File: src/rtl/ahb_bus_arbiter_pkg.sv
// Shared AHB encodings and burst helpers for the bus arbiter.
// Master index width is sized for up to 16 requesters.
package ahb_bus_arbiter_pkg;

    localparam int HMASTER_WIDTH = 4;

    typedef enum logic [1:0] {
        HTRANS_IDLE   = 2'd0,
        HTRANS_BUSY   = 2'd1,
        HTRANS_NONSEQ = 2'd2,
        HTRANS_SEQ    = 2'd3
    } htrans_e;

    typedef enum logic [2:0] {
        HBURST_SINGLE = 3'd0,
        HBURST_INCR   = 3'd1,
        HBURST_WRAP4  = 3'd2,
        HBURST_INCR4  = 3'd3,
        HBURST_WRAP8  = 3'd4,
        HBURST_INCR8  = 3'd5,
        HBURST_WRAP16 = 3'd6,
        HBURST_INCR16 = 3'd7
    } hburst_e;

    typedef enum logic [1:0] {
        ARB_PARK   = 2'd0,
        ARB_OWNED  = 2'd1,
        ARB_LOCKED = 2'd2
    } arb_state_e;

    // Fixed burst length in beats; 0 marks undefined-length INCR.
    function automatic logic [4:0] burst_len(input hburst_e burst);
        logic [4:0] len;
        case (burst)
            HBURST_SINGLE:                len = 5'd1;
            HBURST_INCR:                  len = 5'd0;
            HBURST_WRAP4,  HBURST_INCR4:  len = 5'd4;
            HBURST_WRAP8,  HBURST_INCR8:  len = 5'd8;
            default:                      len = 5'd16;
        endcase
        return len;
    endfunction

endpackage

File: src/rtl/ahb_bus_arbiter_if.sv
// Arbitration signals between the requesting masters and the bus arbiter.
// The master modport is the requester/bus side, the slave modport is the arbiter.
interface ahb_bus_arbiter_if
    import ahb_bus_arbiter_pkg::*;
#(
    parameter int NUM_MASTERS = 4
);

    logic [NUM_MASTERS-1:0]   hbusreq;
    logic [NUM_MASTERS-1:0]   hlock;
    htrans_e                  htrans;
    hburst_e                  hburst;
    logic                     hready;
    logic [NUM_MASTERS-1:0]   hgrant;
    logic [HMASTER_WIDTH-1:0] hmaster;
    logic                     hmastlock;
    logic [HMASTER_WIDTH-1:0] hmasterData;

    modport master (
        output hbusreq, hlock, htrans, hburst, hready,
        input  hgrant, hmaster, hmastlock, hmasterData
    );

    modport slave (
        input  hbusreq, hlock, htrans, hburst, hready,
        output hgrant, hmaster, hmastlock, hmasterData
    );

endinterface

File: src/rtl/ahb_bus_arbiter_rr_picker.sv
// Combinational round-robin pick: first asserted request after rr_ptr,
// wrapping, with rr_ptr itself considered last.
module ahb_bus_arbiter_rr_picker
    import ahb_bus_arbiter_pkg::*;
#(
    parameter int NUM_MASTERS = 4
) (
    input  logic [NUM_MASTERS-1:0]   req,
    input  logic [HMASTER_WIDTH-1:0] rr_ptr,
    output logic [NUM_MASTERS-1:0]   grant,
    output logic [HMASTER_WIDTH-1:0] idx,
    output logic                     any_req
);

    logic [HMASTER_WIDTH:0]   shift;
    logic [NUM_MASTERS-1:0]   rot;
    logic [HMASTER_WIDTH:0]   first_off;
    logic                     first_found;
    logic [HMASTER_WIDTH:0]   idx_sum;
    logic [HMASTER_WIDTH:0]   idx_wrap;

    // rot[k] = req[(rr_ptr + 1 + k) mod NUM_MASTERS]
    assign shift = {1'b0, rr_ptr} + 1'b1;
    assign rot   = NUM_MASTERS'({req, req} >> shift);

    always_comb begin
        first_found = 1'b0;
        first_off   = '0;
        for (int k = 0; k < NUM_MASTERS; k++) begin
            if (!first_found && rot[k]) begin
                first_found = 1'b1;
                first_off   = (HMASTER_WIDTH + 1)'(k);
            end
        end
    end

    assign idx_sum  = shift + first_off;
    assign idx_wrap = (idx_sum >= (HMASTER_WIDTH + 1)'(NUM_MASTERS))
                    ? idx_sum - (HMASTER_WIDTH + 1)'(NUM_MASTERS)
                    : idx_sum;
    assign idx      = idx_wrap[HMASTER_WIDTH-1:0];
    assign any_req  = first_found;

    for (genvar gi = 0; gi < NUM_MASTERS; gi++) begin : g_grant
        assign grant[gi] = first_found && (idx == HMASTER_WIDTH'(gi));
    end

endmodule

File: src/rtl/ahb_bus_arbiter.sv
// Round-robin AHB bus arbiter: registered grant, address- and data-phase owner,
// with handover restricted to burst ends, idle cycles and released locks.
module ahb_bus_arbiter
    import ahb_bus_arbiter_pkg::*;
#(
    parameter int NUM_MASTERS    = 4,
    parameter int DEFAULT_MASTER = 0
) (
    input logic               hclk,
    input logic               hresetn,
    ahb_bus_arbiter_if.slave  bus
);

    localparam logic [HMASTER_WIDTH-1:0] DEFAULT_IDX   = HMASTER_WIDTH'(DEFAULT_MASTER);
    localparam logic [NUM_MASTERS-1:0]   DEFAULT_GRANT = {{(NUM_MASTERS-1){1'b0}}, 1'b1} << DEFAULT_MASTER;

    arb_state_e               state_reg, state_next;
    logic [NUM_MASTERS-1:0]   hgrant_reg, hgrant_next;
    logic [HMASTER_WIDTH-1:0] owner_reg, owner_next;
    logic [HMASTER_WIDTH-1:0] rr_ptr_reg, rr_ptr_next;
    logic [4:0]               beat_cnt_reg, beat_cnt_next;
    logic [HMASTER_WIDTH-1:0] hmaster_reg;
    logic                     hmastlock_reg;
    logic [HMASTER_WIDTH-1:0] hmaster_data_reg;

    logic [NUM_MASTERS-1:0]   pick_grant;
    logic [HMASTER_WIDTH-1:0] pick_idx;
    logic                     pick_any;

    logic [4:0] len;
    logic       owner_req;
    logic       owner_lock;
    logic       last_beat;
    logic       hand_pt;
    logic       rearb;

    ahb_bus_arbiter_rr_picker #(
        .NUM_MASTERS (NUM_MASTERS)
    ) u_picker (
        .req     (bus.hbusreq),
        .rr_ptr  (rr_ptr_reg),
        .grant   (pick_grant),
        .idx     (pick_idx),
        .any_req (pick_any)
    );

    assign len        = burst_len(bus.hburst);
    assign owner_req  = |(bus.hbusreq & hgrant_reg);
    assign owner_lock = |(bus.hlock & hgrant_reg);
    assign last_beat  = (bus.htrans == HTRANS_SEQ) && (len > 5'd1) && (beat_cnt_reg == len - 5'd1);

    assign hand_pt = bus.hready && (
                         (bus.htrans == HTRANS_IDLE)
                      || ((bus.htrans == HTRANS_NONSEQ) && (len == 5'd1))
                      || last_beat
                      || ((bus.hburst == HBURST_INCR) && !owner_req));

    always_comb begin
        state_next    = state_reg;
        hgrant_next   = hgrant_reg;
        owner_next    = owner_reg;
        rr_ptr_next   = rr_ptr_reg;
        beat_cnt_next = beat_cnt_reg;
        rearb         = 1'b0;

        if (bus.hready) begin
            if (bus.htrans == HTRANS_NONSEQ) begin
                beat_cnt_next = 5'd1;
            end else if (bus.htrans == HTRANS_SEQ) begin
                beat_cnt_next = beat_cnt_reg + 5'd1;
            end
        end

        case (state_reg)
            // The parked master issues no transfers of its own, so any ready cycle may hand over.
            ARB_PARK:   rearb = bus.hready;
            ARB_OWNED:  rearb = hand_pt;
            // Once hlock drops, the next completed transfer is still kept by the owner.
            ARB_LOCKED: begin
                if (!owner_lock && bus.hready && (bus.htrans != HTRANS_BUSY)) begin
                    state_next = ARB_OWNED;
                end
            end
            default:    state_next = ARB_PARK;
        endcase

        if (rearb) begin
            if (pick_any) begin
                hgrant_next = pick_grant;
                owner_next  = pick_idx;
                rr_ptr_next = pick_idx;
                state_next  = (|(bus.hlock & pick_grant)) ? ARB_LOCKED : ARB_OWNED;
            end else begin
                hgrant_next = DEFAULT_GRANT;
                owner_next  = DEFAULT_IDX;
                state_next  = ARB_PARK;
            end
        end
    end

    always_ff @(posedge hclk or negedge hresetn) begin
        if (!hresetn) begin
            state_reg        <= ARB_PARK;
            hgrant_reg       <= DEFAULT_GRANT;
            owner_reg        <= DEFAULT_IDX;
            rr_ptr_reg       <= DEFAULT_IDX;
            beat_cnt_reg     <= '0;
            hmaster_reg      <= DEFAULT_IDX;
            hmastlock_reg    <= 1'b0;
            hmaster_data_reg <= DEFAULT_IDX;
        end else begin
            state_reg    <= state_next;
            hgrant_reg   <= hgrant_next;
            owner_reg    <= owner_next;
            rr_ptr_reg   <= rr_ptr_next;
            beat_cnt_reg <= beat_cnt_next;
            // Address phase follows the grant by one accepted transfer; data phase by one more.
            if (bus.hready) begin
                hmaster_reg      <= owner_reg;
                hmastlock_reg    <= owner_lock;
                hmaster_data_reg <= hmaster_reg;
            end
        end
    end

    assign bus.hgrant      = hgrant_reg;
    assign bus.hmaster     = hmaster_reg;
    assign bus.hmastlock   = hmastlock_reg;
    assign bus.hmasterData = hmaster_data_reg;

endmodule

File: src/flat_wrapper.sv
// flat-port wrapper written by rule: the top's interface ports become plain ports
module ahb_bus_arbiter_flat import ahb_bus_arbiter_pkg::*;
#(
    parameter int NUM_MASTERS    = 4,
    parameter int DEFAULT_MASTER = 0
)
  (hclk, hresetn, bus_hbusreq, bus_hlock, bus_htrans, bus_hburst, bus_hready, bus_hgrant, bus_hmaster, bus_hmastlock, bus_hmasterData);
  ahb_bus_arbiter_if #(.NUM_MASTERS(NUM_MASTERS)) bus_i ();
  input logic hclk;
  input logic hresetn;
  input wire logic [$bits(bus_i.hbusreq)-1:0] bus_hbusreq;
  input wire logic [$bits(bus_i.hlock)-1:0] bus_hlock;
  input wire logic [$bits(bus_i.htrans)-1:0] bus_htrans;
  input wire logic [$bits(bus_i.hburst)-1:0] bus_hburst;
  input wire logic [$bits(bus_i.hready)-1:0] bus_hready;
  output wire logic [$bits(bus_i.hgrant)-1:0] bus_hgrant;
  output wire logic [$bits(bus_i.hmaster)-1:0] bus_hmaster;
  output wire logic [$bits(bus_i.hmastlock)-1:0] bus_hmastlock;
  output wire logic [$bits(bus_i.hmasterData)-1:0] bus_hmasterData;
  assign bus_i.hbusreq = bus_hbusreq;
  assign bus_i.hlock = bus_hlock;
  assign bus_i.htrans = bus_htrans;
  assign bus_i.hburst = bus_hburst;
  assign bus_i.hready = bus_hready;
  assign bus_hgrant = bus_i.hgrant;
  assign bus_hmaster = bus_i.hmaster;
  assign bus_hmastlock = bus_i.hmastlock;
  assign bus_hmasterData = bus_i.hmasterData;
  ahb_bus_arbiter #(.NUM_MASTERS(NUM_MASTERS), .DEFAULT_MASTER(DEFAULT_MASTER)) u_core (.hclk(hclk), .hresetn(hresetn), .bus(bus_i));
endmodule
File: config.mk
export PLATFORM = ihp-sg13g2
export DESIGN_NAME = ahb_bus_arbiter_flat
export DESIGN_NICKNAME = d
export VERILOG_FILES = /design/src/rtl/ahb_bus_arbiter_pkg.sv /design/src/rtl/ahb_bus_arbiter_if.sv /design/src/rtl/ahb_bus_arbiter_rr_picker.sv /design/src/rtl/ahb_bus_arbiter.sv /design/src/flat_wrapper.sv
export SDC_FILE = /design/constraint.sdc
export NUM_CORES = 1
export LEC_CHECK = 0
export BUFFER_PORTS_ARGS = -buffer_cell sg13g2_buf_2
export CAP_MARGIN = 20
export CORE_ASPECT_RATIO = 0.7
export CORE_MARGIN = 30
export CORE_UTILIZATION = 42
export CTS_CLUSTER_SIZE = 5
export DETAILED_ROUTE_END_ITERATION = 16
export GPL_TIMING_DRIVEN = 1
export PLACE_DENSITY_LB_ADDON = 0.2
export SLEW_MARGIN = 25
export SYNTH_ARGS = -nofsm -noshare
export SYNTH_HDL_FRONTEND = slang
export SYNTH_SLANG_ARGS = --single-unit
File: constraint.sdc
create_clock -name hclk -period 1.9 [get_ports hclk]
set_input_delay 0.57 -clock hclk [delete_from_list [all_inputs] [get_ports hclk]]
set_output_delay 0.57 -clock hclk [all_outputs]
set_load 0.01 [all_outputs]
# Yosys cells after proc, flatten, opt, wreduce, memory -nomap -nowiden

Index checks and enable logic that the tools add are counted.

Add/subtract/negate cells: 5
$lt $le $gt $ge: 2
Eq/ne operators: 17
Shift operators: 1
Multiplexer cells: 19
Bitwise gates (word level): 3
Reduce and logical (&&, ||, !) cells: 36

Operators by type and width:

| kind                | count |
|---|---|
| $mux 5              | 4 |
| $pmux 5 s4          | 1 |
| $logic_and 1x1->1   | 14 |
| $and 4x4->4         | 3 |
| $mux 4              | 3 |
| $reduce_or 4->1     | 3 |
| $eq 4x2->1 const B  | 2 |
| $mux 2              | 4 |
| $shr 8x5->4         | 1 |
| $eq 2x2->1 const B  | 3 |
| $eq 3x2->1 const B  | 2 |
| $eq 3x3->1 const B  | 2 |
| $reduce_and 2->1    | 3 |
| $reduce_or 2->1     | 3 |
| $add 4x1->5 const B | 1 |
| $add 5x1->5 const B | 1 |
| $add 5x5->5         | 1 |
| $eq 5x1->1 const B  | 1 |
| $eq 5x5->1          | 1 |
| $ge 5x3->1 const B  | 1 |
| $gt 5x1->1 const B  | 1 |
| $logic_not 1->1     | 5 |
| $mux 1              | 5 |
| $sub 5x1->5 const B | 1 |
| other kinds (13)    | 17 |

Register bits: 28
Input bits: 16
Output and inout port bits: 13
Logic and storage cells: 91

# Logic depth before layout (Yosys ltp)

Gate-level depths: netlist (run 1).

Depth after elaboration: 22
Mapped depth: 9
Gate-level depth less buffers: 7

# By module

Synthesis (run 1) repeated with hierarchy kept, for this count alone.

Cell total of the unflattened synthesis: 198
Area, all modules: 3269.2 um2

By module, submodules not included:

| module                    | instances | cells an instance | area an instance (um2) | sequential area each (um2) |
|---|---|---|---|---|
| ahb_bus_arbiter           | 1         | 124               | 2458.3                 | 1371.7 |
| ahb_bus_arbiter_rr_picker | 1         | 74                | 810.9                  | 0.0 |

# Least setup slack after synthesis (run 1)

No wires, ideal clock.

Path type: input port to flip-flop
Start point: input bus_hbusreq[3]
End point: register u_core.state_reg[0]
Setup time: 0.117 ns
Arrival time: 1.575 ns
Required time: 1.783 ns
Slack: 0.208 ns
Cell stages on the path: 9
Path buffers: 2
Path through: buf_4 > nand2_1 > nand4_1 > a221oi_1 > buf_4 > mux2_1 > and2_1 > a221oi_1 > a21o_1

Cells in the longest elaborated chain, start to end: 21
Elaborated cells between the ends (all ways): 41
Those cells by class: add/sub (2); order compare (1); eq/ne (5); shift (1); mux (12); bitwise (2); reduce/logical (18)

Ends and longest elaborated chain:

| item                               | RTL line                        | text |
|---|---|---|
| from (decl)                        | flat_wrapper.sv:11              | `input wire logic [$bits(bus_i.hbusreq)-1:0] bus_hbusreq;` |
| $shr 8x5->4                        | ahb_bus_arbiter_rr_picker.sv:24 | `assign rot = NUM_MASTERS'({req, req} >> shift);` |
| $mux 1                             | ahb_bus_arbiter_rr_picker.sv:30 | `if (!first_found && rot[k]) begin` |
| $logic_not 1->1                    | ahb_bus_arbiter_rr_picker.sv:30 |  |
| $logic_and 1x1->1                  | ahb_bus_arbiter_rr_picker.sv:30 |  |
| $mux 1                             | ahb_bus_arbiter_rr_picker.sv:30 |  |
| $logic_not 1->1                    | ahb_bus_arbiter_rr_picker.sv:30 |  |
| $logic_and 1x1->1                  | ahb_bus_arbiter_rr_picker.sv:30 |  |
| $mux 1                             | ahb_bus_arbiter_rr_picker.sv:30 |  |
| [5 not listed]                     | -                               |  |
| $mux 4                             | ahb_bus_arbiter_rr_picker.sv:39 | `? idx_sum - (HMASTER_WIDTH + 1)'(NUM_MASTERS)` |
| $eq 4x1->1 (tied with other cells) | ahb_bus_arbiter_rr_picker.sv:45 | `assign grant[gi] = first_found && (idx == HMASTER_WIDTH'(gi));` |
| $logic_and 1x1->1                  | ahb_bus_arbiter_rr_picker.sv:45 |  |
| $and 4x4->4                        | ahb_bus_arbiter.sv:92           | `state_next = (\|(bus.hlock & pick_grant)) ? ARB_LOCKED : ARB_OWNED;` |
| $reduce_or 4->1                    | ahb_bus_arbiter.sv:92           |  |
| $mux 2                             | ahb_bus_arbiter.sv:92           |  |
| $mux 2                             | ahb_bus_arbiter.sv:88           | `if (pick_any) begin` |
| $mux 2                             | ahb_bus_arbiter.sv:87           | `if (rearb) begin` |
| to (signal assigned)               | ahb_bus_arbiter.sv:112          | `state_reg <= state_next;` |
| to (decl)                          | ahb_bus_arbiter.sv:17           | `arb_state_e state_reg, state_next;` |

Parallel ways exist; a longest one is shown, timed or not.
A chain may end at the register's enable or synchronous reset.

# Worst setup path in the final report (run 1)

Same ends and word-level chain as after synthesis.

==> summary.txt, run 1 <==
largest vdd supply drop -> 4.31 mV
stage delay of the slowest cell on the critical path -> 220 ps
number of max-fanout violations in the final report -> 0
Detailed Route WL -> 4.86 mm
number of warning messages in the yosys log -> 1
Inserted Clock Buffers -> 5
Largest register FFs -> 5
placer's final routability congestion estimate -> 0.500
amount of wire on Metal4 after detailed routing -> 77 µm
final number of hold-violating endpoints -> 0
aggregate negative setup slack -> 0 ps
maximum number of pins on one net before global-route repair -> 9
initial antenna violation count -> 0
synthesized instance count -> 162
Final ANT Viol Nets -> 0
share of the clock period used by the worst path after layout -> 0.868
non-filler instance count after layout -> 198
skew final -> 4.70 ps
mean instance size in the synthesized netlist -> 15.7 µm²
DRC Markers -> 0
area of the placeable core -> 5950 µm²
final critical-path required period -> 1650 ps
std cell rows -> 17
total of buffers placed on input and output ports -> 24
die height -> 125 µm
crit-path cells -> buf_2 > buf_1 > mux2_2 > a21oi_2 > nor4_2 > o21ai_1 > xnor2_1 > a221oi_1 > a21o_1
count of unique library cells instantiated by Yosys -> 31
Bufs on Longest Clock Path -> 2
detailed-routed wire length on Metal3 -> 2.34 mm
CTS-repair resized insts -> 0
Final Slew Violations -> 0
worst-margin pin slew -> 218 ps
Clock transition at path regs -> 50 ps
Final Total Pwr -> 1.78 mW
count of max-cap constraint violations -> 0
global-route wire length before repair -> 7.69 mm
Via-to-Cell Ratio -> 6.18
number of well taps -> 0
source-to-sink clock delay at the later pin of the worst-skew pair -> 190 ps
grt ovf -> 0
relative area change from synthesis to final layout -> 11.5%
ports placed on the boundary -> 29
overall track demand over capacity in global routing -> 0.0354
count of vias placed by the detailed router -> 1223
total inserted antenna cells -> 0
number of sinks handled by clock tree synthesis -> 22
Cell Area, Synth -> 2550 µm²
clock tree from TritonCTS -> done
status -> finished, final reports clean
post-CTS setup repair buffer count -> 0
unrepaired setup endpoints after global routing -> no
DIE AREA -> 19200 µm²
power per unit of standard cell area -> 628 nW/µm²
proportion of layout cells with a drive suffix above 1 -> 0.182
Finish-stage setup viols -> 0
via count of the first global-routing pass -> 1260
DRT Metal2 WL -> 2.44 mm
# H-tree levels -> 2
Yosys reg bits -> 22
1st-iter DRT viols -> 44
cts-stage hold buffer count -> 0
buffer cell driving the clock tree root -> buf_4
leakage dissipation -> 208 nW
number of placed instances, taps included -> 191
peak fanout along the critical path -> 7
required time of the critical path -> 1980 ps
critical setup path kind -> input pin to flop
category of the worst setup path capture point -> flop
wire length per cell after detailed routing -> 24.6 µm
1st-pass router iterations -> 4
sequential cell area fraction in the yosys report -> 0.423
starting utilization of the core area -> 0.428
CP max-delay cell -> a221oi_1
number of fill cells -> 359
startpoint kind of the worst setup timing path -> input pin
Chip Width -> 153 µm
Total Nets Final -> 214
hpwl dp -> 4.06 mm
critical path arrival -> 1720 ps
relative max-transition margin -> 0.913
Hold Crit Class -> flop to flop
peak clock frequency supported by timing -> 0.606 GHz
-- cell type report --
class	count	area (µm²)	area share
Clock buffer	5	72.6	0.0256
Clock inverter	2	10.9	0.00384
Inverter	12	65.3	0.0230
Multi-Input combinational cell	117	1280	0.449
Sequential cell	22	1080	0.380
Tie cell	4	29.0	0.0102
Timing Repair Buffer	36	307	0.108
-- per-stage QoR --
step	hold slack [ps]	area, µm²	worst slack, ps	util
CTS	272	2840	279	0.477
global route	282	2840	151	0.477
global placement	254	2750	100	0.463
detailed placement	260	2750	77.4	0.463
floorplan	282	2570	208	-
finish	264	2840	250	0.477
-- Yosys cell counts --
| cell type | instances | area [µm²] |
|---|---|---|
| dfrbpq_1 | 22 | 1080 |
| and2_1 | 2 | 18.1 |
| xnor2_1 | 3 | 43.5 |
| mux2_2 | 2 | 39.9 |
| buf_4 | 2 | 29.0 |
| a21oi_2 | 1 | 14.5 |
| tielo | 1 | 7.26 |
| or2_1 | 1 | 9.07 |
| inv_1 | 12 | 65.3 |
| and3_1 | 2 | 25.4 |
| mux2_1 | 8 | 145 |
| nor3_1 | 7 | 63.5 |
| xor2_1 | 1 | 14.5 |
| nor2_1 | 11 | 79.8 |
| nand4_1 | 2 | 21.8 |
| nor4_2 | 1 | 21.8 |
| or2_2 | 2 | 21.8 |
| nand2b_1 | 9 | 81.6 |
| a221oi_1 | 5 | 72.6 |
| o21ai_1 | 9 | 81.6 |
| a21o_1 | 13 | 165 |
| buf_8 | 2 | 47.2 |
| a22oi_1 | 4 | 43.4 |
| nand3b_1 | 4 | 50.8 |
| buf_1 | 6 | 43.5 |
| nand2_1 | 11 | 79.8 |
| nand3_1 | 3 | 27.2 |
| a21oi_1 | 10 | 90.7 |
| nor4_1 | 2 | 21.8 |
| and4_1 | 1 | 14.5 |
| nor2b_1 | 3 | 27.2 |
-- worst max-delay path: cells and delay by family --
| kind | cells | cell delay [ps] |
|---|---|---|
| mux | 1 | 110 |
| compound gates | 4 | 540 |
| buf+inv | 2 | 200 |
| simple gates | 1 | 130 |
| xor+xnor | 1 | 170 |
-- cell families (layout without fill, tap and decap cells) --
logic type | count (synthesis) | after routing | synth area share
AOI/OAI and AO/OA | 42 | 42 | 0.184
xor gates and xnor gates | 4 | 4 | 0.0228
buffers and inverters | 22 | 55 | 0.0727
DFF | 22 | 22 | 0.423
muxes | 10 | 10 | 0.0727
other | 1 | 4 | 0.00285
and+or+nand+nor | 61 | 61 | 0.222
-- worst paths after layout --
check	end	from	slack, ps	cells past startpoint
worst max register to register	u_core.state_reg[0]	u_core.rr_ptr_reg[0]	400	8
max in group asynchronous	u_core.bus.hgrant[0]	hresetn	980	2
worst min-delay path	u_core.rr_ptr_reg[3]	u_core.rr_ptr_reg[3]	260	0
min in group asynchronous	u_core.rr_ptr_reg[1]	hresetn	630	1
worst min register to register	u_core.rr_ptr_reg[3]	u_core.rr_ptr_reg[3]	260	0
worst max-delay path	u_core.state_reg[0]	bus_hbusreq[3]	250	9
-- where the power goes --
group,internal (mW),total [mW],switching (mW)
Clock,0.100,0.199,0.0991
Combinational,0.327,0.649,0.322
Sequential,0.849,0.934,0.0848
Total,1.28,1.78,0.506
-- per-layer routing --
layer	share of wire	GRT usage	up-vias
Metal1	-	-	651
Metal2	0.50	0.0802	550
Metal3	0.48	0.0633	22
Metal4	0.016	0	0
Metal5	0	0	-
-- cell usage in the layout, fill, tap and decap left out, drive strengths merged --
cell	n
buf	41
dfrbpq	22
inv	14
a21o	13
nor2	11
nand2	11
a21oi	11
mux2	10
o21ai	9
nand2b	9
nor3	7
a221oi	5
a22oi	4
nand3b	4
tielo	4
nor2b	3
xnor2	3
nand3	3
or2	3
nor4	3
and2	2
and3	2
nand4	2
xor2	1
and4	1
Note: power is estimated with default switching activity, not from simulation.
==> run 2, diff against run 1 <==
- CORE_ASPECT_RATIO: 0.7 -> 1.1
- CORE_MARGIN: 30 -> 25
==> summary.txt, run 2 (synthesis gave the netlist of run 1 again) <==
status -> finished, final reports clean
final critical-path required period -> 1610 ps (-44.3 ps)
count of cells along the worst register-to-register path -> 9 (+1)
number of well taps -> 0 (unchanged)
placer's final routability congestion estimate -> 0.496 (-0.78%)
number of max-fanout violations in the final report -> 0 (unchanged)
clock tree from TritonCTS -> done
DRT Metal2 WL -> 3.01 mm (+23%)
Detailed Route WL -> 4.99 mm (+2.7%)
Via-to-Cell Ratio -> 6.28 (+1.7%)
net switching power figure -> 0.499 mW (-1.4%)
final number of hold-violating endpoints -> 0 (unchanged)
worst-margin pin slew -> 217 ps (-0.777 ps)
R2R Setup Slk -> 360 ps (-40 ps)
DRC Markers -> 0 (unchanged)
sequential share of power -> 0.529 (+0.005)
leakage dissipation -> 197 nW (-5.0%)
hpwl dp -> 4.08 mm (+0.45%)
required time of the critical path -> 1970 ps (about the same)
overall track demand over capacity in global routing -> 0.0423 (+0.00690)
startpoint of the most critical hold path -> u_core.rr_ptr_reg[3]
Hold Crit Class -> flop to flop
Total Nets Final -> 214 (unchanged)
CTS-repair resized insts -> 0 (unchanged)
std cell rows -> 21 (+4)
share of the clock period used by the worst path after layout -> 0.845 (-0.0233)
wire length per cell after detailed routing -> 25.2 µm (+2.7%)
switching share of power -> 0.282 (-0.00205)
detailed-routed wire length on Metal3 -> 1.88 mm (-20%)
proportion of layout cells with a drive suffix above 1 -> 0.182 (unchanged)
1st-iter DRT viols -> 48 (+9.1%)
Clock power frac -> 0.114 (+0.002)
maximum number of pins on one net before global-route repair -> 9 (unchanged)
RR Startpoint -> u_core.rr_ptr_reg[0]
Largest register FFs -> 5 (unchanged)
global-route wire length before repair -> 7.80 mm (+1.4%)
commonest non-fill, non-tap cells in the layout -> buf_2, dfrbpq_1, inv_1, a21o_1
Final Slew Violations -> 0 (unchanged)
Bufs on Longest Clock Path -> 2 (unchanged)
Final ANT Viol Nets -> 0 (unchanged)
WHS Path Cells -> 0 (unchanged)
hold-critical path endpoint -> u_core.rr_ptr_reg[3]
power per unit of standard cell area -> 624 nW/µm² (-0.66%)
startpoint kind of the worst setup timing path -> input pin
total inserted antenna cells -> 0 (unchanged)
via count of the first global-routing pass -> 1201 (-4.7%)
Chip Width -> 124 µm (-19%)
skew final -> 3.79 ps (-0.914 ps)
unrepaired setup endpoints after global routing -> no
Crit Reg-Reg Endpoint -> u_core.state_reg[0]
total of buffers placed on input and output ports -> 24 (unchanged)
CP max-delay cell -> nand2_1
most common cell after layout, fill and taps aside -> buf_2
source-to-sink clock delay at the later pin of the worst-skew pair -> 190 ps (about the same)
buffer cell driving the clock tree root -> buf_4
relative area change from synthesis to final layout -> 11.5% (unchanged)
count of max-cap constraint violations -> 0 (unchanged)
portion of total power attributed to combinational logic -> 0.357 (-0.007)
ports placed on the boundary -> 29 (unchanged)
starting utilization of the core area -> 0.437 (+0.00905)
internal power -> 1.27 mW (-0.38%)
die height -> 132 µm (+5.2%)
grt ovf -> 0 (unchanged)
relative max-transition margin -> 0.914 (about the same)
area of the placeable core -> 5830 µm² (-2.1%)
peak fanout along the critical path -> 8 (+1)
stage delay of the slowest cell on the critical path -> 240 ps (+20 ps)
cts-stage hold buffer count -> 0 (unchanged)
Final Total Pwr -> 1.77 mW (-0.66%)
# H-tree levels -> 2 (unchanged)
category of the worst setup path capture point -> flop
Finish-stage setup viols -> 0 (unchanged)
DIE AREA -> 16400 µm² (-15%)
post-CTS setup repair buffer count -> 0 (unchanged)
number of sinks handled by clock tree synthesis -> 22 (unchanged)
peak clock frequency supported by timing -> 0.623 GHz (+2.8%)
initial antenna violation count -> 0 (unchanged)
critical setup path kind -> input pin to flop
Inserted Clock Buffers -> 5 (unchanged)
1st-pass router iterations -> 4 (unchanged)
Clock transition at path regs -> 40 ps (about the same)
crit-path cells -> buf_2 > inv_1 > nor3_1 > nand3b_1 > a21oi_1 > nand2_1 > nor4_1 > a21o_1
count of vias placed by the detailed router -> 1244 (+1.7%)
largest vdd supply drop -> 4.88 mV (+13%)
aggregate negative setup slack -> 0 ps (unchanged)
amount of wire on Metal4 after detailed routing -> 97 µm (+26%)
worst hold slack -> 261 ps (-3.28 ps)
critical path arrival -> 1680 ps (-40 ps)
run 2: layout make-up:
class / count / area (µm²)
clock buffer: 5 / 72.6
clock inverter: 2 / 10.9
fill: 358 / 2990
inverter: 12 / 65.3
multi-input combinational: 117 / 1280
sequential: 22 / 1080
tie: 4 / 29.0
timing repair buffer: 36 / 307
run 2: worst max path at each step:
stage / start / to / slack [ps]
after floorplan: bus_hbusreq[3] / u_core.state_reg[0] / 210
after global placement: bus_htrans[0] / u_core.bus.hgrant[3] / 100
final: bus_htrans[0] / u_core.bus.hgrant[3] / 290
after global routing: bus_hbusreq[3] / u_core.state_reg[0] / 200
after CTS: bus_htrans[0] / u_core.bus.hgrant[3] / 300
after detailed placement: bus_hbusreq[1] / u_core.state_reg[0] / 100
run 2: metal layers:
layer | track usage | share of wire | vias up
Metal4 | 0.000282 | 0.019 | 0
Metal2 | 0.118 | 0.60 | 575
Metal5 | 0 | 0 | -
Metal1 | - | - | 649
Metal3 | 0.0580 | 0.38 | 20
run 2: power by group through the flow:
| stage | Combinational [mW] | Sequential, mW | Clock, mW |
|---|---|---|---|
| after detailed placement | 0.636 | 0.948 | 0 |
| after floorplan | 0.493 | 0.930 | 0 |
| after CTS | 0.642 | 0.938 | 0.207 |
| after global routing | 0.712 | 0.954 | 0.224 |
| after global placement | 0.629 | 0.942 | 0 |
| final | 0.633 | 0.936 | 0.201 |
run 2: critical path: cells and delay by family:
| kind | cells | cell delay (ps) |
|---|---|---|
| buf+inv | 2 | 150 |
| simple gates | 4 | 710 |
| compound gates | 2 | 260 |
run 2: per-stage QoR:
step | utilization | worst slack, ps | instance area [µm²] | std cells
6_report | 0.487 | 294 | 2840 | 198
5_1_grt | 0.487 | 205 | 2840 | 198
4_1_cts | 0.487 | 297 | 2840 | 198
3_5_place_dp | 0.472 | 105 | 2750 | 191
3_3_place_gp | 0.472 | 98.9 | 2750 | 191
2_1_floorplan | - | 208 | 2570 | 165
